### src/rtl/ball_render_if.sv
// Scan-side bundle for ball_render: ball position in, raster timing and ball mask out.
interface ball_render_if;
  logic        pix_en;
  logic [9:0]  x_ball;
  logic [15:0] y_ball;
  logic        hsync;
  logic        vsync;
  logic        video_on;
  logic        ball_on;
  logic [9:0]  hcount;
  logic [9:0]  vcount;
  logic        frame_tick;
  logic [15:0] cam_y;

  modport master (
    output pix_en, x_ball, y_ball,
    input  hsync, vsync, video_on, ball_on, hcount, vcount, frame_tick, cam_y
  );

  modport slave (
    input  pix_en, x_ball, y_ball,
    output hsync, vsync, video_on, ball_on, hcount, vcount, frame_tick, cam_y
  );
endinterface

### src/rtl/ball_render.sv
// 640x480 raster scan (800x525 total) with a camera-following square ball overlay.
// Every output is registered together with the counters it describes; pix_en only paces the scan, nothing stalls.
module ball_render #(
  parameter int BALL_R     = 8,
  parameter int CAM_MARGIN = 320
) (
  input  logic         clk,
  input  logic         reset,
  ball_render_if.slave bus
);
  localparam logic [9:0]  H_ACTIVE   = 10'd640;
  localparam logic [9:0]  H_SYNC_BEG = 10'd656;
  localparam logic [9:0]  H_SYNC_END = 10'd751;
  localparam logic [9:0]  H_LAST     = 10'd799;
  localparam logic [9:0]  V_ACTIVE   = 10'd480;
  localparam logic [9:0]  V_SYNC_BEG = 10'd490;
  localparam logic [9:0]  V_SYNC_END = 10'd491;
  localparam logic [9:0]  V_LAST     = 10'd524;
  localparam logic [15:0] CAM_MAX    = 16'd65056;
  localparam logic [16:0] MARGIN17   = 17'(CAM_MARGIN);
  localparam logic [15:0] MARGIN16   = 16'(CAM_MARGIN);
  localparam logic signed [11:0] R12      = 12'(BALL_R);
  localparam logic signed [18:0] R19      = 19'(BALL_R);
  localparam logic signed [18:0] ROW_LAST = 19'sd479;

  logic [9:0]  hcount;
  logic [9:0]  vcount;
  logic        hsync;
  logic        vsync;
  logic        video_on;
  logic        ball_on;
  logic        frame_tick;
  logic [15:0] cam_y;
  logic [9:0]  x_lat;
  logic [15:0] y_lat;

  logic [9:0]  h_next;
  logic [9:0]  v_next;
  logic        vid_next;
  logic        tick_next;
  logic [15:0] cam_cand;
  logic [15:0] cam_next;
  logic signed [16:0] dy;
  logic signed [18:0] rc;
  logic signed [18:0] vs;
  logic signed [11:0] hs;
  logic signed [11:0] xs;
  logic        col_hit;
  logic        row_hit;

  always_comb begin
    h_next = hcount + 10'd1;
    v_next = vcount;
    if (hcount == H_LAST) begin
      h_next = '0;
      v_next = (vcount == V_LAST) ? '0 : vcount + 10'd1;
    end
  end

  assign vid_next  = (h_next < H_ACTIVE) && (v_next < V_ACTIVE);
  assign tick_next = (h_next == '0) && (v_next == V_ACTIVE);

  // Compare in 17 bits so a camera near the top of the world never wraps.
  always_comb begin
    cam_cand = bus.y_ball - MARGIN16;
    cam_next = cam_y;
    if ({1'b0, bus.y_ball} > ({1'b0, cam_y} + MARGIN17))
      cam_next = (cam_cand > CAM_MAX) ? CAM_MAX : cam_cand;
  end

  assign dy = $signed({1'b0, y_lat}) - $signed({1'b0, cam_y});
  assign rc = ROW_LAST - {{2{dy[16]}}, dy};
  assign vs = $signed({9'b0, v_next});
  assign hs = $signed({2'b0, h_next});
  assign xs = $signed({2'b0, x_lat});

  assign col_hit = (hs >= xs - R12) && (hs <= xs + R12);
  assign row_hit = (vs >= rc - R19) && (vs <= rc + R19);

  always_ff @(posedge clk) begin
    if (reset) begin
      hcount     <= '0;
      vcount     <= '0;
      hsync      <= 1'b1;
      vsync      <= 1'b1;
      video_on   <= 1'b0;
      ball_on    <= 1'b0;
      frame_tick <= 1'b0;
      cam_y      <= '0;
      x_lat      <= '0;
      y_lat      <= '0;
    end else begin
      // The tick is a single clk pulse even when pix_en is sparse.
      frame_tick <= 1'b0;
      if (bus.pix_en) begin
        hcount     <= h_next;
        vcount     <= v_next;
        hsync      <= !((h_next >= H_SYNC_BEG) && (h_next <= H_SYNC_END));
        vsync      <= !((v_next >= V_SYNC_BEG) && (v_next <= V_SYNC_END));
        video_on   <= vid_next;
        ball_on    <= vid_next && col_hit && row_hit;
        frame_tick <= tick_next;
        if (tick_next) begin
          x_lat <= bus.x_ball;
          y_lat <= bus.y_ball;
          cam_y <= cam_next;
        end
      end
    end
  end

  assign bus.hcount     = hcount;
  assign bus.vcount     = vcount;
  assign bus.hsync      = hsync;
  assign bus.vsync      = vsync;
  assign bus.video_on   = video_on;
  assign bus.ball_on    = ball_on;
  assign bus.frame_tick = frame_tick;
  assign bus.cam_y      = cam_y;
endmodule

### src/flat_wrapper.sv
// flat-port wrapper written by rule: the top's interface ports become plain ports
module ball_render_flat 
#(
  parameter int BALL_R     = 8,
  parameter int CAM_MARGIN = 320
)
  (clk, reset, bus_pix_en, bus_x_ball, bus_y_ball, bus_hsync, bus_vsync, bus_video_on, bus_ball_on, bus_hcount, bus_vcount, bus_frame_tick, bus_cam_y);
  ball_render_if bus_i ();
  input  logic clk;
  input  logic reset;
  input wire logic [$bits(bus_i.pix_en)-1:0] bus_pix_en;
  input wire logic [$bits(bus_i.x_ball)-1:0] bus_x_ball;
  input wire logic [$bits(bus_i.y_ball)-1:0] bus_y_ball;
  output wire logic [$bits(bus_i.hsync)-1:0] bus_hsync;
  output wire logic [$bits(bus_i.vsync)-1:0] bus_vsync;
  output wire logic [$bits(bus_i.video_on)-1:0] bus_video_on;
  output wire logic [$bits(bus_i.ball_on)-1:0] bus_ball_on;
  output wire logic [$bits(bus_i.hcount)-1:0] bus_hcount;
  output wire logic [$bits(bus_i.vcount)-1:0] bus_vcount;
  output wire logic [$bits(bus_i.frame_tick)-1:0] bus_frame_tick;
  output wire logic [$bits(bus_i.cam_y)-1:0] bus_cam_y;
  assign bus_i.pix_en = bus_pix_en;
  assign bus_i.x_ball = bus_x_ball;
  assign bus_i.y_ball = bus_y_ball;
  assign bus_hsync = bus_i.hsync;
  assign bus_vsync = bus_i.vsync;
  assign bus_video_on = bus_i.video_on;
  assign bus_ball_on = bus_i.ball_on;
  assign bus_hcount = bus_i.hcount;
  assign bus_vcount = bus_i.vcount;
  assign bus_frame_tick = bus_i.frame_tick;
  assign bus_cam_y = bus_i.cam_y;
  ball_render #(.BALL_R(BALL_R), .CAM_MARGIN(CAM_MARGIN)) u_core (.clk(clk), .reset(reset), .bus(bus_i));
endmodule
### config.mk
export PLATFORM = asap7
export DESIGN_NAME = ball_render_flat
export DESIGN_NICKNAME = d
export VERILOG_FILES = /design/src/rtl/ball_render_if.sv /design/src/rtl/ball_render.sv /design/src/flat_wrapper.sv
export SDC_FILE = /design/constraint.sdc
export NUM_CORES = 1
export LEC_CHECK = 0
export BUFFER_PORTS_ARGS = -buffer_cell BUFx2_ASAP7_75t_R
export CAP_MARGIN = 0
export CORE_ASPECT_RATIO = 1.75
export CORE_MARGIN = 1.2
export CORE_UTILIZATION = 61
export CORNER = BC
export CTS_CLUSTER_DIAMETER = 40
export DETAILED_ROUTE_END_ITERATION = 7
export PLACE_DENSITY = 0.93
export SLEW_MARGIN = 10
export SYNTH_ARGS = -nofsm -noshare
export SYNTH_HDL_FRONTEND = slang
export SYNTH_SLANG_ARGS = --single-unit
### constraint.sdc
# times in ps, capacitances in fF
create_clock -name clk -period 434 [get_ports clk]
set_input_delay 86.8 -clock clk [delete_from_list [all_inputs] [get_ports clk]]
set_output_delay 86.8 -clock clk [all_outputs]
set_load 2 [all_outputs]
==> impl_results.md, run 1 <==
- Status: finished clean
- Post-Syn Nets: 839
- Largest family of logic cells by synthesized area: compound AO/OA/AOI/OAI gates
- Die ar.: 230 sq um
- Relative slew margins: between 60 and 70%
- Crit path from: u_core.bus.hcount[0]
- # fillers: 802
- Static Leakage: ~0.076 uW
- Fin. Hold Viols: 0
- Startpoint Class: flip-flop
- Setup TNS Final: 0 ps
- CP peak stage delay: 59 ps
- CP Capture Type: flip-flop
- Clock latency on the worst-skew pair: 49 ps
- Final hold slack: roughly 45 ps
- DP Wirelength: 1560 um
- Post-synthesis adder-cell area fraction: 2.21%
- Gr usage total: 10.2%
- Io pins: 70
- Top cell type's share of synthesized area: 19.9%
- R2R Path Start: u_core.bus.hcount[0]
- Post-Syn Area: 98.3 sq um
- Setup crit end: u_core.bus.cam_y[6]
- RR Endpoint: u_core.bus.cam_y[6]
- Via count: 7512
- Post-Route WL: just under 2000 um
- Combinational power share: 14.0%
- Crit path kind: flip-flop to flip-flop
- Final Wtd Congestion: around 0.6
- Post-DRT Antenna Nets: 0
- CTS Hold Bufs: 0
- Grt total ovfl: 0
- Pins Over Slew Limit: 0
- Post-Synthesis Cells: 809
- Critical path peak fanout: 9
- # rows: 61
- Avg Synthesized Cell Area: around 0.12 sq um
- CTS clk-pin slew, worst paths: 21 ps
- Vias in the first global route: 7118
- Largest net degree at the start of global routing: 54
- Post-synthesis sequential area ratio: around a fifth
- RSZ-0062 raised after global routing: no
- XOR/XNOR share of the synthesized area: approximately 14%
- Post-synth top flop: DFFHQNx1
- Post_cts resized: 0
- Distinct cells, synth: 47
- CTS sink count: 67
- Seq pwr share: roughly two fifths
- F_max: 2.47 GHz
- Complex-gate fraction of the synthesized area: 28.5%
- Async SR Flop Fraction: 0%
- Post-CTS Setup Inserts: 0
- Data required, critical path: about 470 ps
- Levels on crit path: 11
- Syn-to-layout area delta: 8.01%
- Critical path's slowest cell: DFFHQNx1
- Hold crit path type: flip-flop to flip-flop
- R2R Setup Slk: around 30 ps
- Hold_sp: u_core.bus.hsync
- Final setup viols: 0
- Antenna Cells: 0
- DRC: 0
- CTS tree: done
- Critical path cell sequence: OR5x2, OR5x1, OR3x1, XNOR2x2, AND5x1, NAND2x1, OR4x1, AO221x1, BUFx3, OR3x1, AOI21x1
- Pwr dens: about 5500 mW/mm^2
- Yosys warnings: 1
- DIE WIDTH: 12.0 um
- Vert. Die Dim: between 15 and 20 um
- #FFs+latches synth: 67
- Simple-Gate Fraction of Synth Area: 27.3%
- Number of buffers created by CTS: 9
- Via/cell ratio: 7.72
- Worst EP arrival: 441 ps
- Setup Skew: 4.03 ps
- Net switching power: 145 uW
- Pre-antenna DRT Iters: 4
- Longest Clk Path Bufs: 2
- Int Pwr: 438 uW
- Global-route wire length before repair: between 3000 and 4000 um
- Post-layout min period: slightly above 400 ps
- Switching part of the total: 24.9%
- Peak VDD IR: 2.96 mV
- Worst-Margin Slew: 98.6 ps
- Crit path top cell by count: OR3x1
- Initial DRC count: 187
- CTS H-tree depth: 3
- Avg WL per Cell: 2.02 um
- Max capacitance violation total: 0
- Synth top area cells: DFFHQNx1 (20%), XNOR2x2 (9.3%), OA211x2 (7.5%)
- Layout cell share with drive strength beyond 1: 44.2%
- Initial Util: about 63%
- Crit path max-delay family: simple AND/OR/NAND/NOR gates
- CP Buf/Inv Count: 1
- Final Net Count: 876
- Cell taking the most area after synthesis: DFFHQNx1
- R2R depth: 11
- Clock network power share: roughly 44%
- CORE AREA: 157 sq um
- Clk Tree Root Cell: BUFx4
- Port Buf Inserts: 69
- Tcrit/Tclk final: 93.1%
[stage by stage]
| step | total power [uW] | setup WS, ps | area, sq um | util, % | std cells |
|---|---|---|---|---|---|
| detailed placement | 333 | 28.1 | 103 | 66.1 | 957 |
| global route | 593 | 22.2 | 106 | 67.8 | 973 |
| floorplan | 317 | 43.5 | 98.3 | - | 809 |
| CTS | 582 | 34.9 | 106 | 67.8 | 973 |
| finish | 583 | 29.7 | 106 | 67.8 | 973 |
| global placement | 332 | 31.4 | 103 | 66.1 | 957 |
[power groups by stage]
stage	Clock (uW)	Sequential, uW	Combinational, uW
finish	259	243	81.7
global route	265	243	84.5
CTS	258	243	81.2
detailed placement	0	252	81.0
global placement	0	252	80.4
floorplan	0	249	68.5
[sequential cells by signal, summed over array words and instances (netlist names)]
register / cells
u_core.bus.vcount: 10
u_core.bus.frame_tick: 1
u_core.bus.hsync: 1
u_core.y_lat: 16
u_core.bus.ball_on: 1
u_core.bus.video_on: 1
u_core.x_lat: 10
u_core.bus.vsync: 1
u_core.bus.cam_y: 16
u_core.bus.hcount: 10
[layout by cell type, fill, tap and decap left out, types with 8 or more instances in the layout]
| cell | netlist | layout |
|---|---|---|
| NAND2x1 | 82 | 82 |
| INVx1 | 70 | 70 |
| BUFx2 | 39 | 70 |
| DFFHQNx1 | 67 | 67 |
| OA211x2 | 63 | 63 |
| XNOR2x2 | 57 | 57 |
| AND2x2 | 45 | 45 |
| OR3x1 | 43 | 43 |
| AO21x1 | 37 | 37 |
| XOR2x2 | 26 | 26 |
| AND3x1 | 25 | 25 |
| OA21x2 | 21 | 21 |
| OR2x2 | 19 | 19 |
| NOR2x1 | 19 | 19 |
| OAI21x1 | 18 | 18 |
| OR4x1 | 17 | 17 |
| AND4x1 | 15 | 15 |
| MAJx2 | 15 | 15 |
| AO22x1 | 12 | 12 |
| AO32x1 | 11 | 11 |
| OA22x2 | 10 | 10 |
| BUFx3 | 8 | 10 |
| AOI211x1 | 9 | 9 |
| BUFx4 | 0 | 9 |
| AO221x1 | 8 | 8 |
[worst min-delay path by stage]
stage / endpoint / cells after the start
2_1_floorplan: u_core.bus.ball_on / 2
3_3_place_gp: u_core.bus.hsync / 2
3_5_place_dp: u_core.bus.hsync / 2
4_1_cts: u_core.bus.hsync / 2
5_1_grt: u_core.bus.hsync / 2
6_report: u_core.bus.hsync / 2
[metal layers]
metal / vias up / routed length [um] / track usage, %
M4: 67 / 140 / 1.59
M6: 0 / 0 / 0
M2: 4035 / 591 / 17.8
M1: 2968 / - / -
M3: 442 / 1150 / 25.5
M5: 0 / 80 / 3.64
M7: - / 0 / 0
[cell families (layout without fill, tap and decap cells)]
family | count (synthesis) | after routing
AO/OA/AOI/OAI | 223 | 223
XOR/XNOR | 87 | 87
adder cells (fa/ha/maj) | 16 | 16
buffers and inverters | 127 | 169
flip-flops | 67 | 67
AND/OR/NAND/NOR | 289 | 289
[tightest hold or removal path, delay by kind of cell (launching register included)]
family          cells  cell delay (ps)
flops               1               39
compound gates      1               14
simple gates        1                5
[area by class of cell]
cell class                      instances  area, sq um  share of cell area (%)
Clock inverter                          2        0.175                   0.165
Inverter                               73         3.24                    3.05
Tap cell                              122         3.56                    3.35
Multi-Input combinational cell        615         71.0                    66.9
Timing Repair Buffer                   80         6.05                    5.70
Sequential cell                        67         19.5                    18.4
Clock buffer                           14         2.54                    2.39
[synthesized netlist by cell type, types with 12 or more instances]
master     n
BUFx2     39
AND2x2    45
AND3x1    25
AND4x1    15
INVx1     70
MAJx2     15
AO21x1    37
XOR2x2    26
OA21x2    21
NOR2x1    19
OR2x2     19
XNOR2x2   57
OAI21x1   18
DFFHQNx1  67
OR3x1     43
OR4x1     17
AO22x1    12
NAND2x1   82
OA211x2   63
Note: power is estimated with default switching activity, not from simulation.
==> run 2, diff against run 1 <==
CORE_UTILIZATION = 60   (was 61)
PLACE_DENSITY = 0.92   (was 0.93)
==> run 2 against run 1 <==
Compared with the run above:
- critical path depth unchanged
- utilization down 2.1 points
- final area down 0.43%
- count of clock-buffer cells in the layout unchanged
- highest routed layer unchanged
- wire length up 3.2%
- global-route usage up 0.29 points
==> impl_results.md, run 2 (synthesis gave the netlist of run 1 again) <==
- Pre-antenna DRT Iters: 4 (unchanged)
- Fin. Hold Viols: 0 (unchanged)
- Vias in the first global route: 7208 (was 7118)
- Clock latency on the worst-skew pair: 48 ps (was 49 ps)
- Longest Clk Path Bufs: 2 (unchanged)
- Most Crowded Layer GR: M3 (unchanged)
- DRC: 0 (unchanged)
- R2R depth: 11 (unchanged)
- CTS tree: done (unchanged)
- Critical path peak fanout: 9 (unchanged)
- Crit path kind: flip-flop to flip-flop (unchanged)
- CORE AREA: 161 sq um (was 157 sq um)
- M2 Use GR: 18.1% (was 17.8%)
- Worst-Margin Slew: 117 ps (was 98.6 ps)
- Largest net degree at the start of global routing: 54 (unchanged)
- Relative slew margins: 63.3% (was 69.2%)
- CTS clk-pin slew, worst paths: 19 ps (was 21 ps)
- Number of buffers created by CTS: 9 (unchanged)
- Most common cell after layout, fill and taps aside: NAND2x1 (unchanged)
- Post-layout util: 65.7% (was 67.8%)
- Final setup viols: 0 (unchanged)
- Status: finished clean (unchanged)
- Final hold slack: 45.1 ps (was 45.2 ps)
- Post_cts resized: 0 (unchanged)
- DP Wirelength: 1590 um (was 1560 um)
- Clk Tree Root Cell: BUFx4 (unchanged)
- RSZ-0062 raised after global routing: no (unchanged)
- CTS sink count: 67 (unchanged)
- R2R Setup Slk: 31 ps (was 30 ps)
- Post-CTS Setup Inserts: 0 (unchanged)
- Post-DRT Antenna Nets: 0 (unchanged)
- Tcrit/Tclk final: 92.8% (was 93.1%)
- Syn-to-layout area delta: 7.55% (was 8.01%)
- CTS H-tree depth: 3 (unchanged)
- Largest regs: u_core.bus.cam_y x16, u_core.y_lat x16 (unchanged)
- CP Capture Type: flip-flop (unchanged)
- Pins Over Slew Limit: 0 (unchanged)
- Antenna Cells: 0 (unchanged)
- Via/cell ratio: 7.75 (was 7.72)
- DIE WIDTH: 12.1 um (was 12.0 um)
- F_max: 2.48 GHz (was 2.47 GHz)
- Io pins: 70 (unchanged)
- Power Total: 534 uW (was 583 uW)
- Initial Util: 61.1% (was 62.8%)
- Global-route wire length before repair: 3260 um (was 3150 um)
- Data required, critical path: 471 ps (about the same)
- Static Leakage: 0.0750 uW (was 0.0756 uW)
- Die ar.: 233 sq um (was 230 sq um)
- Final Wtd Congestion: 0.581 (was 0.588)
- Grt total ovfl: 0 (unchanged)
- Port Buf Inserts: 69 (unchanged)
- Hold crit path type: flip-flop to flip-flop (unchanged)
- Avg WL per Cell: 2.08 um (was 2.02 um)
- Peak VDD IR: 2.38 mV (was 2.96 mV)
- Most frequent cells in the layout: NAND2x1 (82), BUFx2 (71), INVx1 (70) (was NAND2x1 (82), INVx1 (70), BUFx2 (70))
- CTS Hold Bufs: 0 (unchanged)
- Final Net Count: 877 (was 876)
- Max capacitance violation total: 0 (unchanged)
- Register Area: 19.5 sq um (unchanged)
- Setup Skew: 3.72 ps (was 4.03 ps)
- Global-route M4 utilization: 1.68% (was 1.59%)
- Multi-input logic area: 71.0 sq um (unchanged)
- Worst EP arrival: 440 ps (was 441 ps)
- Initial DRC count: 225 (was 187)
- Setup TNS Final: 0 ps (unchanged)
- Post-layout min period: 403 ps (was 404 ps)
- # fillers: 851 (was 802)
- # rows: 62 (was 61)
- Hold-critical path depth: 2 (unchanged)
- GRT M3 Usage: 26.5% (was 25.5%)
- Pwr dens: 5060 mW/mm^2 (was 5500 mW/mm^2)
- Vert. Die Dim: 19.3 um (was 19.2 um)
- Via count: 7564 (was 7512)
- Gr usage total: 10.5% (was 10.2%)
- Post-Route WL: 2030 um (was 1960 um)
- Startpoint Class: flip-flop (unchanged)
- Layout cell share with drive strength beyond 1: 44.2% (about the same)
==> run 2: cell count changes in the layout (fill, tap and decap cells not counted), sizes merged <==
cell	before	now
BUF	94	95
==> run 2: layout make-up <==
cell class / count / share of cell area, %
Sequential cell: 67 / 18.5
Inverter: 73 / 3.06
Timing Repair Buffer: 81 / 5.81
Clock buffer: 14 / 1.86
Tap cell: 124 / 3.42
Multi-Input combinational cell: 615 / 67.2
Clock inverter: 2 / 0.138
==> run 2: metrics by stage <==
step           std cells  setup WS, ps  cell area [sq um]
5_1_grt              976          22.6                106
4_1_cts              976          35.0                106
3_5_place_dp         960          26.2                104
3_3_place_gp         960          29.3                104
6_report             976          31.1                106
2_1_floorplan        809          43.5               98.3
==> run 2: per-layer routing <==
layer / share of wire (%) / up-vias / wire length [um]
M4: 7.2 / 66 / 146
M1: - / 2970 / -
M5: 4.1 / 0 / 84
M3: 59 / 424 / 1210
M7: 0 / - / 0
M2: 29 / 4104 / 589
M6: 0 / 0 / 0
==> run 2: final timing paths <==
check	start	end
worst max-delay path	u_core.bus.hcount[1]	u_core.bus.cam_y[6]
worst max register to register	u_core.bus.hcount[1]	u_core.bus.cam_y[6]
worst min-delay path	u_core.bus.hsync	u_core.bus.hsync
worst min register to register	u_core.bus.hsync	u_core.bus.hsync
==> run 2: report_power, final <==
part | switching (uW) | leakage (uW) | internal [uW]
logic | 43.3 | 0.0623 | 39.8
registers | 6.22 | 0.0109 | 236
clock network | 89.7 | 0.00178 | 119
total | 139 | 0.0750 | 395
==> run 2: worst max-delay path, stage by stage, from the launching register on <==
cell and delay [ps]:
DFFHQNx1 57, OR5x2 52, OR5x1 42, OR3x1 28, XNOR2x2 31, AND5x1 35, NAND2x1 13, OR4x1 31
AO221x1 42, BUFx3 25, OR3x1 22, AOI21x1 9
==> run 3, diff against run 2 <==
RECOVER_POWER = 25   (was unset)
==> run 3 against run 2 <==
Compared with the run above:
- count of clock-buffer cells in the layout did not move
- utilization fell by 0.11 points
- first-iteration DRC count rose by 4.0%
- die area did not move
- largest power group unchanged
==> impl_results.md, run 3 (synthesis gave the netlist of run 1 again) <==
- Pwr dens: 5060 mW/mm^2 (about the same)
- Clk Tree Root Cell: BUFx4 (unchanged)
- F_max: 2.47 GHz (was 2.48 GHz)
- Post-CTS Setup Inserts: 0 (unchanged)
- Pins Over Slew Limit: 0 (unchanged)
- Hold crit path type: flip-flop to flip-flop (unchanged)
- Initial DRC count: 234 (was 225)
- Startpoint Class: flip-flop (unchanged)
- CTS sink count: 67 (unchanged)
- Via count: 7493 (was 7564)
- Clock network power share: 39.1% (was 39.0%)
- M2 Use GR: 18.1% (unchanged)
- Largest net degree at the start of global routing: 54 (unchanged)
- DIE WIDTH: 12.1 um (unchanged)
- Final setup viols: 0 (unchanged)
- Hold_sp: u_core.bus.hsync (unchanged)
- Die ar.: 233 sq um (unchanged)
- Status: finished clean (unchanged)
- Grt total ovfl: 0 (unchanged)
- Relative slew margins: 63.6% (was 63.3%)
- Layout Cells excl Fill: 976 (unchanged)
- Critical path peak fanout: 9 (unchanged)
- Post-layout min period: 405 ps (was 403 ps)
- Routed wl M4: 141 um (was 146 um)
- Most common cell after layout, fill and taps aside: NAND2x1 (unchanged)
- Int Pwr: 395 uW (about the same)
- CTS tree: done (unchanged)
- Crit path from: u_core.bus.hcount[1] (unchanged)
- Static Leakage: 0.0746 uW (was 0.0750 uW)
- Vias in the first global route: 7208 (unchanged)
- Final Net Count: 877 (unchanged)
- Setup TNS Final: 0 ps (unchanged)
- Most frequent cells in the layout: NAND2x1 (82), BUFx2 (76), INVx1 (71) (was NAND2x1 (82), BUFx2 (71), INVx1 (70))
- DRC: 0 (unchanged)
- Post-DRT Antenna Nets: 0 (unchanged)
- CP Capture Type: flip-flop (unchanged)
- WL M3: 1210 um (about the same)
- # rows: 62 (unchanged)
- Max capacitance violation total: 0 (unchanged)
- Peak VDD IR: 2.38 mV (about the same)
- Seq pwr share: 45.4% (about the same)
- GRT M3 Usage: 26.5% (unchanged)
- # fillers: 854 (was 851)
- WL M2: 595 um (was 589 um)
- Post_cts resized: 0 (unchanged)
- Post-Route WL: 2030 um (about the same)
- Combinational power share: 15.5% (was 15.6%)
- CORE AREA: 161 sq um (unchanged)
- Worst EP arrival: 442 ps (was 440 ps)
- R2R Path Start: u_core.bus.hcount[1] (unchanged)
- Global-route wire length before repair: 3260 um (unchanged)
- Setup Skew: 3.82 ps (was 3.72 ps)
- Syn-to-layout area delta: 7.37% (was 7.55%)
- Worst-Margin Slew: 116 ps (was 117 ps)
- Longest Clk Path Bufs: 2 (unchanged)
- Number of buffers created by CTS: 9 (unchanged)
- Via/cell ratio: 7.68 (was 7.75)
- Final worst slack: 28.7 ps (was 31.1 ps)
- Layout cell share with drive strength beyond 1: 43.9% (was 44.2%)
- Clock latency on the worst-skew pair: 48 ps (about the same)
- Final hold slack: 45.2 ps (was 45.1 ps)
- Fin. Hold Viols: 0 (unchanged)
- Tcrit/Tclk final: 93.4% (was 92.8%)
- Gr usage total: 10.5% (unchanged)
- DP Wirelength: 1590 um (unchanged)
- Io pins: 70 (unchanged)
- Crit path kind: flip-flop to flip-flop (unchanged)
- Largest regs: u_core.bus.cam_y x16, u_core.y_lat x16 (unchanged)
- Dpl ws: 26.2 ps (unchanged)
- Global-route M4 utilization: 1.68% (unchanged)
- Avg WL per Cell: 2.08 um (about the same)
- Power Total: 534 uW (about the same)
- CTS clk-pin slew, worst paths: 19 ps (about the same)
- Final Wtd Congestion: 0.581 (unchanged)
- Net switching power: 139 uW (about the same)
- Most Crowded Layer GR: M3 (unchanged)
- RSZ-0062 raised after global routing: no (unchanged)
- Switching part of the total: 26.1% (was 26.0%)
- Port Buf Inserts: 69 (unchanged)
- Data required, critical path: 471 ps (about the same)
- Pre-antenna DRT Iters: 4 (unchanged)
- Vert. Die Dim: 19.3 um (unchanged)
- CTS H-tree depth: 3 (unchanged)
- Placed Cells incl. Taps: 960 (unchanged)
- Antenna Cells: 0 (unchanged)
- Initial Util: 61.1% (unchanged)
- CTS Hold Bufs: 0 (unchanged)
-- run 3: critical path: stages, from the launching register on --
cell and delay [ps]:
DFFHQNx1 57, OR5x1 52, OR5x1 45, OR3x1 28, XNOR2x2 31, AND5x1 35, NAND2x1 13, OR4x1 31
AO221x1 41, BUFx3 25, OR3x1 22, AOI21x1 9
-- run 3: metal layers --
metal  up-vias  share of wire (%)
M1        2970                  -
M2        4061                 29
M3         396                 60
M4          66                6.9
M5           0                4.1
M6           0                  0
M7           -                  0
-- run 3: power groups by stage --
stage	combinational (uW)	clock, uW	sequential (uW)
3_5_place_dp	82.3	0	251
4_1_cts	82.7	209	243
5_1_grt	85.7	217	243
2_1_floorplan	68.5	0	249
3_3_place_gp	81.6	0	251
6_report	82.9	209	243
-- run 3: worst paths after layout --
path                                       endpoint  slack [ps]  cells after the start
worst max-delay path            u_core.bus.cam_y[6]          29                     11
worst min-delay path               u_core.bus.hsync          45                      2
worst max register to register  u_core.bus.cam_y[6]          29                     11
worst min register to register     u_core.bus.hsync          45                      2
-- run 3: per-stage QoR --
step / util, % / area [sq um]
after floorplan: - / 98.3
final: 65.6 / 106
after detailed placement: 64.4 / 104
after global routing: 65.6 / 106
after CTS: 65.7 / 106
after global placement: 64.4 / 104
-- run 3: area by class of cell --
| type | count | area (sq um) | share of cell area [%] |
|---|---|---|---|
| clock inverter | 2 | 0.146 | 0.138 |
| clock buffer | 14 | 1.97 | 1.87 |
| timing repair buffer | 81 | 6.07 | 5.75 |
| tap | 124 | 3.62 | 3.43 |
| inverter | 73 | 3.22 | 3.05 |
| multi-input combinational | 615 | 70.9 | 67.2 |
| sequential | 67 | 19.5 | 18.5 |
